## src/rtl/retire_trace_uart_pkg.sv

```systemverilog
// Shared types and constants for the retire-trace UART port.
// Frame layout: sync byte, then PC and instruction word, most significant byte first.
package trace_pkg;

    localparam logic [7:0] SYNC_BYTE   = 8'hA5;
    localparam int         FRAME_BYTES = 9;

    typedef enum logic [1:0] {
        IDLE,
        START,
        DATA,
        STOP
    } tx_state_t;

    typedef struct packed {
        logic [31:0] pc;
        logic [31:0] instr;
    } retire_rec_t;

    // Byte idx of the frame built from rec; index 0 is the sync byte.
    function automatic logic [7:0] frame_byte(input retire_rec_t rec, input logic [3:0] idx);
        logic [7:0] b;
        case (idx)
            4'd1:    b = rec.pc[31:24];
            4'd2:    b = rec.pc[23:16];
            4'd3:    b = rec.pc[15:8];
            4'd4:    b = rec.pc[7:0];
            4'd5:    b = rec.instr[31:24];
            4'd6:    b = rec.instr[23:16];
            4'd7:    b = rec.instr[15:8];
            4'd8:    b = rec.instr[7:0];
            default: b = SYNC_BYTE;
        endcase
        return b;
    endfunction

endpackage

```

## src/rtl/uart_tx_byte.sv

```systemverilog
// 8N1 byte serialiser. byte_ready is also high in the last cycle of the stop bit,
// so a byte offered then starts on the very next clock with no idle gap.
module uart_tx_byte
    import trace_pkg::*;
#(
    parameter int CLKS_PER_BIT = 104
) (
    input  logic       clk,
    input  logic       rst_n,
    input  logic       byte_valid,
    input  logic [7:0] byte_data,
    output logic       byte_ready,
    output logic       tx
);

    localparam int             CW       = $clog2(CLKS_PER_BIT);
    localparam logic [CW-1:0]  CNT_LAST = CW'(CLKS_PER_BIT - 1);

    tx_state_t     state;
    tx_state_t     state_next;
    logic [CW-1:0] bit_cnt;
    logic [CW-1:0] bit_cnt_next;
    logic [2:0]    bit_idx;
    logic [2:0]    bit_idx_next;
    logic [7:0]    shifter;
    logic [7:0]    shifter_next;
    logic          tx_next;
    logic          bit_done;

    assign bit_done   = (bit_cnt == CNT_LAST);
    assign byte_ready = (state == IDLE) || ((state == STOP) && bit_done);

    always_comb begin
        state_next   = state;
        bit_cnt_next = bit_done ? '0 : bit_cnt + 1'b1;
        bit_idx_next = bit_idx;
        shifter_next = shifter;
        tx_next      = tx;
        if (byte_valid && byte_ready) begin
            state_next   = START;
            bit_cnt_next = '0;
            bit_idx_next = '0;
            shifter_next = byte_data;
            tx_next      = 1'b0;
        end else begin
            case (state)
                IDLE: begin
                    bit_cnt_next = '0;
                    tx_next      = 1'b1;
                end
                START: begin
                    if (bit_done) begin
                        state_next = DATA;
                        tx_next    = shifter[0];
                    end
                end
                DATA: begin
                    if (bit_done) begin
                        if (bit_idx == 3'd7) begin
                            state_next = STOP;
                            tx_next    = 1'b1;
                        end else begin
                            bit_idx_next = bit_idx + 3'd1;
                            shifter_next = {1'b0, shifter[7:1]};
                            tx_next      = shifter[1];
                        end
                    end
                end
                STOP: begin
                    if (bit_done) begin
                        state_next = IDLE;
                    end
                end
                default: begin
                    state_next   = IDLE;
                    bit_cnt_next = '0;
                    tx_next      = 1'b1;
                end
            endcase
        end
    end

    always_ff @(posedge clk) begin
        if (!rst_n) begin
            state   <= IDLE;
            bit_cnt <= '0;
            bit_idx <= '0;
            tx      <= 1'b1;
        end else begin
            state   <= state_next;
            bit_cnt <= bit_cnt_next;
            bit_idx <= bit_idx_next;
            tx      <= tx_next;
        end
    end

    always_ff @(posedge clk) begin
        shifter <= shifter_next;
    end

endmodule

```

## src/rtl/retire_trace.sv

```systemverilog
// Retire-trace port: captures {pc, instr} at writeback and sends it as a 9-byte
// UART frame, with one pending slot and a saturating count of dropped retirements.
module retire_trace_uart
    import trace_pkg::*;
#(
    parameter int CLK_HZ       = 12_000_000,
    parameter int BAUD         = 115_200,
    parameter int CLKS_PER_BIT = CLK_HZ / BAUD
) (
    input  logic        clk,
    input  logic        rst_n,
    input  logic        retire_valid,
    input  logic [31:0] retire_pc,
    input  logic [31:0] retire_instr,
    output logic        tx,
    output logic        busy,
    output logic [7:0]  drop_count
);

    localparam logic [3:0] LAST_IDX = 4'(FRAME_BYTES - 1);

    retire_rec_t in_rec;
    retire_rec_t active_rec;
    retire_rec_t pend_rec;

    logic       frame_active;
    logic       frame_active_next;
    logic [3:0] byte_idx;
    logic [3:0] byte_idx_next;
    logic       tail;
    logic       tail_next;
    logic       pend_valid;
    logic       pend_valid_next;
    logic [7:0] drop_next;
    logic       load_active;
    logic       load_from_pend;
    logic       load_pend;

    logic       byte_valid;
    logic [7:0] byte_data;
    logic       byte_ready;
    logic       handoff;
    logic       frame_end;

    assign in_rec = '{pc: retire_pc, instr: retire_instr};

    // In the tail (last byte handed over) the only byte worth offering is the
    // next frame's sync byte, and only if a frame is waiting in the pending slot.
    assign byte_valid = frame_active && (!tail || pend_valid);
    assign byte_data  = tail ? SYNC_BYTE : frame_byte(active_rec, byte_idx);
    assign handoff    = byte_valid && byte_ready;
    assign frame_end  = frame_active && tail && byte_ready;
    assign busy       = frame_active || pend_valid;

    always_comb begin
        frame_active_next = frame_active;
        byte_idx_next     = byte_idx;
        tail_next         = tail;
        pend_valid_next   = pend_valid;
        drop_next         = drop_count;
        load_active       = 1'b0;
        load_from_pend    = 1'b0;
        load_pend         = 1'b0;
        if (!frame_active) begin
            if (retire_valid) begin
                frame_active_next = 1'b1;
                byte_idx_next     = '0;
                tail_next         = 1'b0;
                load_active       = 1'b1;
            end
        end else if (frame_end) begin
            if (pend_valid) begin
                // Sync byte of the pending frame is handed off this cycle.
                byte_idx_next   = 4'd1;
                tail_next       = 1'b0;
                load_from_pend  = 1'b1;
                pend_valid_next = retire_valid;
                load_pend       = retire_valid;
            end else if (retire_valid) begin
                byte_idx_next = '0;
                tail_next     = 1'b0;
                load_active   = 1'b1;
            end else begin
                frame_active_next = 1'b0;
                byte_idx_next     = '0;
                tail_next         = 1'b0;
            end
        end else begin
            if (handoff) begin
                if (byte_idx == LAST_IDX) begin
                    tail_next = 1'b1;
                end else begin
                    byte_idx_next = byte_idx + 4'd1;
                end
            end
            if (retire_valid) begin
                if (!pend_valid) begin
                    load_pend       = 1'b1;
                    pend_valid_next = 1'b1;
                end else if (drop_count != 8'hFF) begin
                    drop_next = drop_count + 8'd1;
                end
            end
        end
    end

    always_ff @(posedge clk) begin
        if (!rst_n) begin
            frame_active <= 1'b0;
            byte_idx     <= '0;
            tail         <= 1'b0;
            pend_valid   <= 1'b0;
            drop_count   <= '0;
        end else begin
            frame_active <= frame_active_next;
            byte_idx     <= byte_idx_next;
            tail         <= tail_next;
            pend_valid   <= pend_valid_next;
            drop_count   <= drop_next;
        end
    end

    always_ff @(posedge clk) begin
        if (load_active) begin
            active_rec <= in_rec;
        end else if (load_from_pend) begin
            active_rec <= pend_rec;
        end
        if (load_pend) begin
            pend_rec <= in_rec;
        end
    end

    uart_tx_byte #(
        .CLKS_PER_BIT(CLKS_PER_BIT)
    ) u_tx (
        .clk       (clk),
        .rst_n     (rst_n),
        .byte_valid(byte_valid),
        .byte_data (byte_data),
        .byte_ready(byte_ready),
        .tx        (tx)
    );

endmodule

```

## config.mk

```make
export PLATFORM = ihp-sg13g2
export DESIGN_NAME = retire_trace_uart
export DESIGN_NICKNAME = d
export VERILOG_FILES = /design/src/rtl/retire_trace_uart_pkg.sv /design/src/rtl/uart_tx_byte.sv /design/src/rtl/retire_trace.sv
export SDC_FILE = /design/constraint.sdc
export NUM_CORES = 1
export LEC_CHECK = 0
export BUFFER_PORTS_ARGS = -buffer_cell sg13g2_buf_2
export CAP_MARGIN = 25
export CORE_ASPECT_RATIO = 0.5
export CORE_MARGIN = 25
export CORE_UTILIZATION = 35
export CTS_BUF_LIST = sg13g2_buf_16
export DETAILED_ROUTE_END_ITERATION = 12
export SYNTH_ARGS = -nofsm -noshare
export SYNTH_HDL_FRONTEND = slang
export SYNTH_SLANG_ARGS = --single-unit
```

## constraint.sdc

```tcl
create_clock -name clk -period 4.5 [get_ports clk]
set_clock_uncertainty 0.2 [all_clocks]
set_input_delay 1.35 -clock clk [delete_from_list [all_inputs] [get_ports clk]]
set_output_delay 1.35 -clock clk [all_outputs]
set_load 0.01 [all_outputs]
```

Word-level counts from Yosys, hierarchy flattened. Index checks and enable logic that the tools add are counted.

Register bits after elaboration: 164. Bits in read-only memories: 0. Memories: 0. Bits in latches: 0. Input bits: 67. Logic and storage cells: 124. Output and inout bits: 10. Bits in writable memories: 0.

Eq/ne operators: 26. Bitwise gates (word level): 3. Reduce and logical (&&, ||, !) cells: 29. Muxes and demuxes: 47. Add/subtract/negate cells: 4. Div/mod/pow operators: 0. Shift-type cells: 0. $lt $le $gt $ge: 0. $mul: 0.

Operators with widths (number): 64-bit two-way mux (2); 8-bit one-hot mux with 8 select lines (1); 8-bit two-way mux (5); 1-bit two-way mux (28); 4-bit two-way mux (5); 4-bit by 3-bit == test with 1-bit output, second input constant (4); 3-bit AND reduction (5); 5-bit AND reduction (3); 3-bit by 2-bit != test with 1-bit output, second input constant (4); 2-bit nonzero test (5); 8-bit by 1-bit adder with 8-bit output, second input constant (1); 4-bit by 2-bit == test with 1-bit output, second input constant (2); 2-bit two-way mux (4); 2-bit by 1-bit != test with 1-bit output, second input constant (4); 8-bit != test, second input constant (1); 4-bit nonzero test (2); 7-bit by 1-bit adder with 7-bit output, second input constant (1); 7-bit == test, second input constant (1); 3-bit by 1-bit != test with 1-bit output, second input constant (2); 2-bit one-hot mux with 3 select lines (1); 1-bit logical AND (5); 4-bit by 1-bit adder with 4-bit output, second input constant (1); 2-bit == test, second input constant (2); 4-bit by 1-bit == test with 1-bit output, second input constant (1); 15 further kinds (19).

Depth between registers and ports, before layout. Gate-level depths: netlist of the first run.

Depth after elaboration: 8. Mapped depth: 10. Gate-level depth less buffers: 6.

Modules after synthesis. From an unflattened synthesis of the first run, not the netlist that was laid out.

Cells, all modules: 790. Area, all modules: 15152.8 µm².

By module, submodules not included: retire_trace_uart (cells an instance 686, seq. area each 7005.4 µm², area an instance 13207.8 µm², instances 1); uart_tx_byte (cells an instance 104, seq. area each 1028.8 µm², area an instance 1945.0 µm², instances 1).

Worst setup path before layout of the first run. No wires, ideal clock.

Path type: input to register. From: input port retire_valid. To: register drop_count[4]. Arrival: 2.076 ns. Setup slack: 2.101 ns. Required time: 4.178 ns. Setup time: 0.122 ns. Stages on the path: 6. Path buffers: 0. Cell sequence: and3_1 > o21ai_1 > nor4_1 > nand2b_1 > xor2_1 > nor2_1.

Word-level cells in the longest chain between the ends: 1.

Ends and longest elaborated chain: start, declared (line retire_trace.sv:12) `input logic retire_valid,`; 5-bit AND reduction (no line); end signal, assigned (line retire_trace.sv:119) `drop_count <= drop_next;`; end, declared (line retire_trace.sv:17) `output logic [7:0] drop_count`.

No other way between the ends. A chain may end at the register's enable or synchronous reset.

Final worst setup path of the first run.
From: input port retire_valid. To: register active_rec[51] (netlist name).

Word-level cells in the longest chain between the ends: 5. Elaborated cells on any way between the ends: 6. Classes of those cells: mux: 5; reduce/logical: 1.

Ends and longest elaborated chain: 1-bit two-way mux * (line retire_trace.sv:65, retire_trace.sv:79); 1-bit two-way mux (line retire_trace.sv:72) `if (pend_valid) begin`; 1-bit two-way mux (line retire_trace.sv:71) `end else if (frame_end) begin`; 1-bit two-way mux * (line retire_trace.sv:64) `if (!frame_active) begin`; 64-bit two-way mux / 2-bit nonzero test (equally long branches); end signal, assigned (line retire_trace.sv:125) `active_rec <= in_rec;`; end signal, assigned (line retire_trace.sv:127) `active_rec <= pend_rec;`; end, declared (line retire_trace.sv:23) `retire_rec_t active_rec;`.

Every way passes the cells marked *; elsewhere a longest branch is shown, timed or not.

==> metrics.txt, run 1 <==
most common cell after layout, fill and taps aside sg13g2_mux2_1; gr ovfl total 0; CTS sink cnt 164; Placement Cell Area 16400 µm²; clock tree from TritonCTS built; number of clock buffers inserted by TritonCTS 49; highest ir drop seen on vdd between 0.002 and 0.0025 V; maximum buffer depth of the clock tree 3; maximum capacitance violations 0; syn_area_per_cell 22.6 µm²; total count of max-transition violations in the final report 0; Initial Utilization 0.357; outcome finished with violations; port bufs 76; most used flip-flop cell after synthesis sg13g2_dfrbpq_1; footprint of the multi-input gates between 6000 and 7000 µm²; via count of the first global-routing pass ~5900; number of cell rows 38; area fraction of the dominant cell type after synthesis 0.536; Sequential Area about 8000 µm²; sort of element at the end of the critical path flip-flop; worst path setup slack after routing 1690 ps; number of unique standard cell types used by synthesis 36; global routing usage summed across all routing layers 0.0506; Cell Count Post-Placement 905; final sum of negative setup slack 0 ps; vias after detailed routing 5310; CTS Root Cell sg13g2_buf_16; n_diodes 0; standard cell with the maximum stage delay on the critical path sg13g2_buf_1; share of synthesized area occupied by flip-flops and latches 0.536; clock-pin slew of the registers on the worst-case setup and hold paths 20 ps; final std cells w/o fill about 960; pin count of the biggest net entering global routing 17; router iterations before antenna repair 6; core footprint 41900 µm²; count of cells resized by post-cts repair 0; Total Power Consumption 5.16 mW; most used cells in the layout excluding fill and tap cells sg13g2_mux2_1 (197), sg13g2_dfrbpq_1 (164), sg13g2_tiehi (164); number of buffers added to fix hold violations after cts 0; power density of the placed cells 277 nW/µm²; final number of hold-violating endpoints 0; required time of the critical path about 4500 ps; Area growth syn-to-layout 24.5%; violations in the final reports fanout limit; Post-DP HPWL 20000 µm; min-delay worst type reg -> reg; Vert. Die Dim 196 µm; Synth Instances 662; DRT iter0 DRCs around 200; peak per-stage delay on the critical path 260 ps; most common cell type on the critical path sg13g2_buf_1; static leakage 1590 nW; RSZ-0062 raised after global routing no; placement-stage worst setup slack 1350 ps; final setup violation count 0; post-detailed-route count of antenna-violating nets 0; mapped cell area 15000 µm²; fmax 356 MHz; antenna violations before repair 0; max-fanout violation count 1; final weighted congestion in routability-driven placement between 0.4 and 0.5; final instance area 18600 µm²; Final Cycle Share 0.625; die area 67200 µm²; share of layout cells above drive strength 1 0.142; Worst-Skew Late Latency 290 ps; # IOs 77; Tapcell Cnt 0; CP Launch Type primary input; cell taking the most area after synthesis sg13g2_dfrbpq_1; number of warnings reported in the yosys synthesis log 1; remaining max-slew budget at the tightest pin 0.806; top cells by area, synth sg13g2_dfrbpq_1 (54%), sg13g2_mux2_1 (24%), sg13g2_buf_16 (2.1%); Die X-Extent 343 µm; top cell family by delay on the critical path buffers and inverters; top fanout value on the critical path 8; setup fix buffers added after clock tree synthesis 0; CTS H-tree lvls 5; wire length of the first global-routing pass 40100 µm; Setup CP Type in -> reg; total number of nets in the final design 1023; Crit path arrival time 2780 ps; total detailed-routing wirelength 25500 µm; transition time at the pin with the least slew margin ~490 ps; # DRC 0; CP cell instances buf_2 -> inv_1 -> a21oi_1 -> buf_1 -> buf_1 -> buf_1 -> mux2_1 -> mux2_1; number of fill cells in the layout 2413; routed wirelength normalized by instance count 26.6 µm; sum of buffers and inverters on the critical path 5; minimum clock period between 2000 and 3000 ps; Yosys reg bits about 160; detailed-route vias per instance 5.54
==> worst register-to-register path: cells and delay by family, from the launching register on <==
family                 cells  stage delay [ps]
buffers and inverters      3              680
flip-flops                 1              250
multiplexers               2              330
AND/OR/NAND/NOR            2              460
AO/OA/AOI/OAI              2              450
==> worst paths after layout <==
| kind | from | cells past startpoint | slack (ps) | endpoint |
|---|---|---|---|---|
| worst max-delay path | retire_valid | 8 | 1690 | active_rec[51]$_DFFE_PP_ |
| worst min-delay path | u_tx.shifter[7]$_SDFFCE_PN0P_ | 2 | 90 | u_tx.shifter[7]$_SDFFCE_PN0P_ |
| worst max register to register | u_tx.state[1]$_SDFFE_PP0P_ | 9 | 2010 | active_rec[51]$_DFFE_PP_ |
| worst min register to register | u_tx.shifter[7]$_SDFFCE_PN0P_ | 2 | 90 | u_tx.shifter[7]$_SDFFCE_PN0P_ |
==> registers in the layout, indices dropped and copies added, names as in the netlist <==
signal and count:
u_tx.state 2, pend_rec 64, byte_idx 4, active_rec 64
u_tx.tx 1, frame_active 1, u_tx.bit_idx 3, tail 1
u_tx.shifter 8, u_tx.bit_cnt 7, pend_valid 1, drop_count 8
==> layer usage <==
layer / wire, µm / global-route usage / up-vias
Metal4: 430 / 0 / 2
Metal2: 14600 / 0.129 / 2319
Metal1: - / - / 2918
Metal3: 10500 / 0.0785 / 71
Metal5: 1 / 0 / -
==> power breakdown <==
group | switching [mW] | internal, mW
registers | 0.126 | 2.40
clock network | 0.579 | 1.58
logic | 0.173 | 0.296
==> cells in the mapped netlist, types with 5 or more instances <==
master	count
sg13g2_mux2_1	197
sg13g2_dfrbpq_1	164
sg13g2_nor2_1	32
sg13g2_o21ai_1	29
sg13g2_nand2_1	23
sg13g2_a22oi_1	21
sg13g2_a21oi_1	20
sg13g2_buf_1	19
sg13g2_inv_1	19
sg13g2_nor2b_1	14
sg13g2_buf_8	11
sg13g2_nand3_1	11
sg13g2_and3_1	9
sg13g2_xor2_1	9
sg13g2_nand2b_1	8
sg13g2_a21o_1	7
sg13g2_and2_1	7
sg13g2_buf_16	7
sg13g2_xnor2_1	7
sg13g2_buf_2	6
sg13g2_a221oi_1	5
sg13g2_nor3_1	5
==> logic make-up after synthesis <==
| logic type | Yosys count | synth area share |
|---|---|---|
| other | 1 | 0.000485 |
| flip-flops | 164 | 0.536 |
| buffers and inverters | 65 | 0.0612 |
| XOR/XNOR | 16 | 0.0155 |
| AND/OR/NAND/NOR | 130 | 0.0790 |
| AO/OA/AOI/OAI | 82 | 0.0557 |
| multiplexers | 204 | 0.252 |
==> through the flow <==
| stage | util | hold WS, ps |
|---|---|---|
| 6_report | 0.445 | 92.4 |
| 3_5_place_dp | 0.391 | 88.2 |
| 4_1_cts | 0.445 | 94.7 |
| 5_1_grt | 0.445 | 119 |
| 3_3_place_gp | 0.391 | 75.7 |
| 2_1_floorplan | - | 65.5 |
==> layout make-up <==
cell class,instances,share of cell area
Clock buffer,49,0.119
Sequential cell,164,0.431
Tie cell,164,0.0638
Inverter,19,0.00555
Clock inverter,4,0.00117
Timing Repair Buffer,126,0.0564
Multi-Input combinational cell,432,0.323
Note: power is estimated with default switching activity, not from simulation.
==> inputs of run 2 (changes only) <==
Clock period 4.5 ns to 2.9 ns, I/O delays scaled along.
==> metrics.txt, run 2 (synthesis results as in run 1) <==
max-fanout violation count 1 (unchanged); Final Cycle Share 0.802; Total Power Consumption 8.00 mW (was 5.16 mW); antenna violations before repair 0 (unchanged); remaining max-slew budget at the tightest pin 0.818 (was 0.806); transition time at the pin with the least slew margin 457 ps (was 488 ps); n_diodes 0 (unchanged); via count of the first global-routing pass 5903 (was 5902); maximum capacitance violations 0 (unchanged); CTS sink cnt 164 (unchanged); final weighted congestion in routability-driven placement 0.470 (was 0.467); footprint of the multi-input gates 6020 µm² (unchanged); share of layout cells above drive strength 1 0.147 (was 0.142); most used cells in the layout excluding fill and tap cells sg13g2_mux2_1 (197), sg13g2_dfrbpq_1 (164), sg13g2_tiehi (164) (unchanged); maximum buffer depth of the clock tree 3 (unchanged); DRT iter0 DRCs 259 (was 195); most common cell type on the critical path sg13g2_nand4_1 (was sg13g2_buf_1); number of buffers added to fix hold violations after cts 0 (unchanged); die area 67200 µm² (unchanged); Vert. Die Dim 196 µm (unchanged); post-detailed-route count of antenna-violating nets 0 (unchanged); power density of the placed cells 427 nW/µm² (was 277 nW/µm²); gr ovfl total 0 (unchanged); required time of the critical path 2870 ps (was 4470 ps); min-delay worst type reg -> reg (unchanged); number of fill cells in the layout 2368 (was 2413); routed wirelength normalized by instance count 26.5 µm (was 26.6 µm); number of clock buffers inserted by TritonCTS 49 (unchanged); CTS Root Cell sg13g2_buf_16 (unchanged); wire length of the first global-routing pass 40000 µm (was 40100 µm); Crit path arrival time 2290 ps (was 2780 ps); Area growth syn-to-layout 24.9% (was 24.5%); # DRC 0 (unchanged); core footprint 41900 µm² (unchanged); clock-pin slew of the registers on the worst-case setup and hold paths 20 ps (about the same); port bufs 76 (unchanged); setup fix buffers added after clock tree synthesis 0 (unchanged); fmax 430 MHz; global routing usage summed across all routing layers 0.0507 (was 0.0506); depth of the most critical reg-to-reg path 8 (was 9); detailed-route vias per instance 5.48 (was 5.54); Post-DP HPWL 20000 µm (about the same); CP cell instances and4_2 -> nand4_1 -> a21o_1 -> nand2_2 -> nand4_1 -> buf_2 -> buf_1 -> mux2_1 (was buf_2 -> inv_1 -> a21oi_1 -> buf_1 -> buf_1 -> buf_1 -> mux2_1 -> mux2_1); Die X-Extent 343 µm (unchanged); largest registers ranked by flip-flop count active_rec (64), pend_rec (64) (unchanged); router iterations before antenna repair 4 (was 6); final setup violation count 0 (unchanged); minimum clock period 2330 ps; pin count of the biggest net entering global routing 17 (unchanged); vias after detailed routing 5285 (was 5310); count of cells along the worst hold path 2 (unchanged); clock tree from TritonCTS built (unchanged); RSZ-0062 raised after global routing no (unchanged); worst path setup slack after routing 575 ps (was 1690 ps); top cell family by delay on the critical path simple AND/OR/NAND/NOR gates (was buffers and inverters); sum of buffers and inverters on the critical path 2 (was 5); total count of max-transition violations in the final report 0 (unchanged); sort of element at the end of the critical path flip-flop (unchanged); highest ir drop seen on vdd 0.00826 V (was 0.00240 V); CTS H-tree lvls 5 (unchanged); CP Launch Type flip-flop (was primary input); standard cell with the maximum stage delay on the critical path sg13g2_nand4_1 (was sg13g2_buf_1); static leakage 1600 nW (was 1590 nW); top fanout value on the critical path 8 (unchanged); placement-stage worst setup slack 551 ps (was 1350 ps); count of cells resized by post-cts repair 0 (unchanged); Worst-Skew Late Latency 290 ps (about the same); most common cell after layout, fill and taps aside sg13g2_mux2_1 (unchanged); number of cell rows 38 (unchanged); outcome finished with violations (unchanged); total number of nets in the final design 1029 (was 1023); total detailed-routing wirelength 25500 µm (about the same); depth of the critical timing path with buffers and inverters included 8 (unchanged); violations in the final reports fanout limit (unchanged); # IOs 77 (unchanged); Setup CP Type reg -> reg (was in -> reg); final sum of negative setup slack 0 ps (unchanged); Initial Utilization 0.357 (unchanged); peak per-stage delay on the critical path 400 ps (was 260 ps); Tapcell Cnt 0 (unchanged); Sequential Area 8030 µm² (unchanged); final number of hold-violating endpoints 0 (unchanged)
-- run 2: cell count changes in the layout (fill, tap and decap cells not counted) --
cell / delta
sg13g2_buf_8: +1
sg13g2_buf_2: +5
-- run 2: layout make-up --
class,count,area share
Timing Repair Buffer,132,0.0599
Multi-Input combinational cell,432,0.322
Tie cell,164,0.0636
Sequential cell,164,0.429
Clock inverter,4,0.00116
Inverter,19,0.00553
Clock buffer,49,0.119
-- run 2: final timing paths --
path,startpoint,endpoint,slack [ps]
worst min-delay path,u_tx.shifter[7]$_SDFFCE_PN0P_,u_tx.shifter[7]$_SDFFCE_PN0P_,90
worst max-delay path,u_tx.state[1]$_SDFFE_PP0P_,pend_rec[44]$_DFFE_PP_,570
worst min register to register,u_tx.shifter[7]$_SDFFCE_PN0P_,u_tx.shifter[7]$_SDFFCE_PN0P_,90
worst max register to register,u_tx.state[1]$_SDFFE_PP0P_,pend_rec[44]$_DFFE_PP_,570
-- run 2: per-layer routing --
metal / vias to the layer above / track usage / routed length, µm
Metal5: - / 0 / 0
Metal4: 0 / 0 / 125
Metal3: 35 / 0.0779 / 10600
Metal2: 2324 / 0.130 / 14800
Metal1: 2926 / - / -
-- run 2: worst reg2reg max path, stage delays in order, from the launching register on --
cell             delay [ps]
sg13g2_dfrbpq_1         250
sg13g2_and4_2           220
sg13g2_nand4_1          220
sg13g2_a21o_1           230
sg13g2_nand2_2           50
sg13g2_nand4_1          400
sg13g2_buf_2            270
sg13g2_buf_1            200
sg13g2_mux2_1           180
-- run 2: where the power goes --
group,total (mW),switching (mW),internal [mW]
logic,0.735,0.271,0.464
clock network,3.34,0.887,2.45
registers,3.93,0.197,3.73
total,8.00,1.36,6.64
-- run 2: metrics by stage --
step                      instance area (µm²)  instances  hold slack (ps)  utilization
after floorplan                         16200        825             65.5            -
after global placement                  16500        911             77.7        0.393
after detailed placement                16500        911             93.9        0.393
after CTS                               18700        964              100        0.446
after global routing                    18700        964              122        0.446
final                                   18700        964             93.3        0.446
==> inputs of run 3 (changes only) <==
Clock period 2.9 ns to 2.4 ns, I/O delays scaled along.
==> metrics.txt, run 3 (synthesis results as in run 1) <==
Post-DP HPWL 20100 µm (was 20000 µm); total detailed-routing wirelength 25800 µm (was 25500 µm); CTS H-tree lvls 5 (unchanged); post-detailed-route count of antenna-violating nets 0 (unchanged); clock tree from TritonCTS built (unchanged); origin of the worst min-delay path u_tx.bit_idx[2]$_SDFFE_PP0P_ (was u_tx.shifter[7]$_SDFFCE_PN0P_); placement-stage worst setup slack 160 ps (was 551 ps); fraction of the core area covered by cells at the end of the flow 0.448 (was 0.446); number of buffers added to fix hold violations after cts 0 (unchanged); antenna violations before repair 0 (unchanged); # DRC 0 (unchanged); highest ir drop seen on vdd 0.0104 V (was 0.00826 V); top fanout value on the critical path 8 (unchanged); worst path setup slack after routing 232 ps (was 575 ps); routed wirelength normalized by instance count 26.8 µm (was 26.5 µm); Initial Utilization 0.357 (unchanged); register-to-register path setup slack 230 ps (was 570 ps); min-delay worst type reg -> reg (unchanged); outcome finished with violations (unchanged); CTS sink cnt 164 (unchanged); transition time at the pin with the least slew margin 379 ps (was 457 ps); minimum clock period 2170 ps (was 2330 ps); final sum of negative setup slack 0 ps (unchanged); Area growth syn-to-layout 25.4% (was 24.9%); power density of the placed cells 515 nW/µm² (was 427 nW/µm²); count of cells resized by post-cts repair 0 (unchanged); Crit path arrival time 2140 ps (was 2290 ps); maximum capacitance violations 0 (unchanged); Worst-Skew Late Latency 290 ps (about the same); router iterations before antenna repair 4 (unchanged); DRT iter0 DRCs 320 (was 259); maximum buffer depth of the clock tree 3 (unchanged); fmax 461 MHz (was 430 MHz); number of clock buffers inserted by TritonCTS 49 (unchanged); CP Launch Type flip-flop (unchanged); depth of the most critical reg-to-reg path 8 (unchanged); static leakage 1590 nW (was 1600 nW); Tapcell Cnt 0 (unchanged); Min Hold Slack 88.4 ps (was 93.3 ps); number of fill cells in the layout 2397 (was 2368); required time of the critical path 2370 ps (was 2870 ps); final number of hold-violating endpoints 0 (unchanged); vias after detailed routing 5314 (was 5285); Final Cycle Share 0.903 (was 0.802); remaining max-slew budget at the tightest pin 0.849 (was 0.818); total number of nets in the final design 1027 (was 1029); gr ovfl total 0 (unchanged); Setup CP Type reg -> reg (unchanged); final weighted congestion in routability-driven placement 0.486 (was 0.470); # IOs 77 (unchanged); max-fanout violation count 1 (unchanged); via count of the first global-routing pass 5868 (was 5903); final std cells w/o fill 962 (was 964); destination of the worst register-to-register timing path pend_rec[19]$_DFFE_PP_ (was pend_rec[44]$_DFFE_PP_); largest registers ranked by flip-flop count active_rec (64), pend_rec (64) (unchanged); Cell Count Post-Placement 909 (was 911); global routing usage summed across all routing layers 0.0510 (was 0.0507); most common cell after layout, fill and taps aside sg13g2_mux2_1 (unchanged); die area 67200 µm² (unchanged); sort of element at the end of the critical path flip-flop (unchanged); clock-pin slew of the registers on the worst-case setup and hold paths 20 ps (about the same); setup fix buffers added after clock tree synthesis 0 (unchanged); number of cell rows 38 (unchanged); violations in the final reports fanout limit (unchanged); count of cells along the worst hold path 2 (unchanged); total count of max-transition violations in the final report 0 (unchanged); startpoint of the lowest-slack register-to-register path u_tx.state[1]$_SDFFE_PP0P_ (unchanged); detailed-route vias per instance 5.52 (was 5.48); share of layout cells above drive strength 1 0.159 (was 0.147); most used cells in the layout excluding fill and tap cells sg13g2_mux2_1 (197), sg13g2_dfrbpq_1 (164), sg13g2_tiehi (164) (unchanged); WHS Endpoint u_tx.bit_idx[2]$_SDFFE_PP0P_ (was u_tx.shifter[7]$_SDFFCE_PN0P_); Die X-Extent 343 µm (unchanged); RSZ-0062 raised after global routing no (unchanged); port bufs 76 (unchanged); pin count of the biggest net entering global routing 17 (unchanged); wire length of the first global-routing pass 40300 µm (was 40000 µm); n_diodes 0 (unchanged); final setup violation count 0 (unchanged); Vert. Die Dim 196 µm (unchanged); core footprint 41900 µm² (unchanged); CTS Root Cell sg13g2_buf_16 (unchanged)
-- run 3: changes by cell type in the layout (fill, tap and decap cells not counted), sizes merged --
| cell | change |
|---|---|
| buf | -2 |
-- run 3: through the flow --
step / power, mW / cell area, µm²
global placement: 5.65 / 16500
CTS: 9.74 / 18800
finish: 9.67 / 18800
floorplan: 5.41 / 16200
global route: 9.98 / 18800
detailed placement: 5.67 / 16500
-- run 3: layout make-up --
class	instances	area (µm²)	share of cell area
timing repair buffer	130	1190	0.0635
sequential	164	8030	0.428
tie	164	1190	0.0634
multi-input combinational	432	6020	0.320
clock inverter	4	21.8	0.00116
clock buffer	49	2220	0.118
inverter	19	103	0.00551
-- run 3: power by group --
| group | switching (mW) | internal (mW) |
|---|---|---|
| clock | 1.07 | 2.96 |
| sequential | 0.245 | 4.51 |
| combinational | 0.322 | 0.571 |
-- run 3: layer usage --
layer / vias up / part of all wire / routed length [µm] / GRT usage
Metal5: - / 0.0042 / 108 / 0.000811
Metal4: 4 / 0.011 / 275 / 0.0000632
Metal3: 75 / 0.42 / 10700 / 0.0808
Metal2: 2310 / 0.57 / 14700 / 0.127
Metal1: 2925 / - / - / -
-- run 3: worst max-delay path by stage --
stage                     slack, ps                         end  cells after the start                  startpoint
after global routing             60      pend_rec[36]$_DFFE_PP_                      8  u_tx.bit_cnt[0]$_SDFF_PP0_
after detailed placement        160    active_rec[46]$_DFFE_PP_                      7                retire_valid
after floorplan                 630  drop_count[4]$_SDFFE_PN0P_                      6                retire_valid
final                           230      pend_rec[19]$_DFFE_PP_                      8  u_tx.state[1]$_SDFFE_PP0P_
after global placement          310      pend_rec[45]$_DFFE_PP_                      8  u_tx.state[1]$_SDFFE_PP0P_
after CTS                       220      pend_rec[20]$_DFFE_PP_                      8  u_tx.state[1]$_SDFFE_PP0P_
-- run 3: critical path, cell delays in order, from the launching register on --
cell and delay, ps:
sg13g2_dfrbpq_1 260, sg13g2_and4_2 220, sg13g2_nand4_1 210, sg13g2_a21o_1 230
sg13g2_nand2_2 50, sg13g2_nand4_1 270, sg13g2_buf_1 230, sg13g2_buf_1 220
sg13g2_mux2_1 170
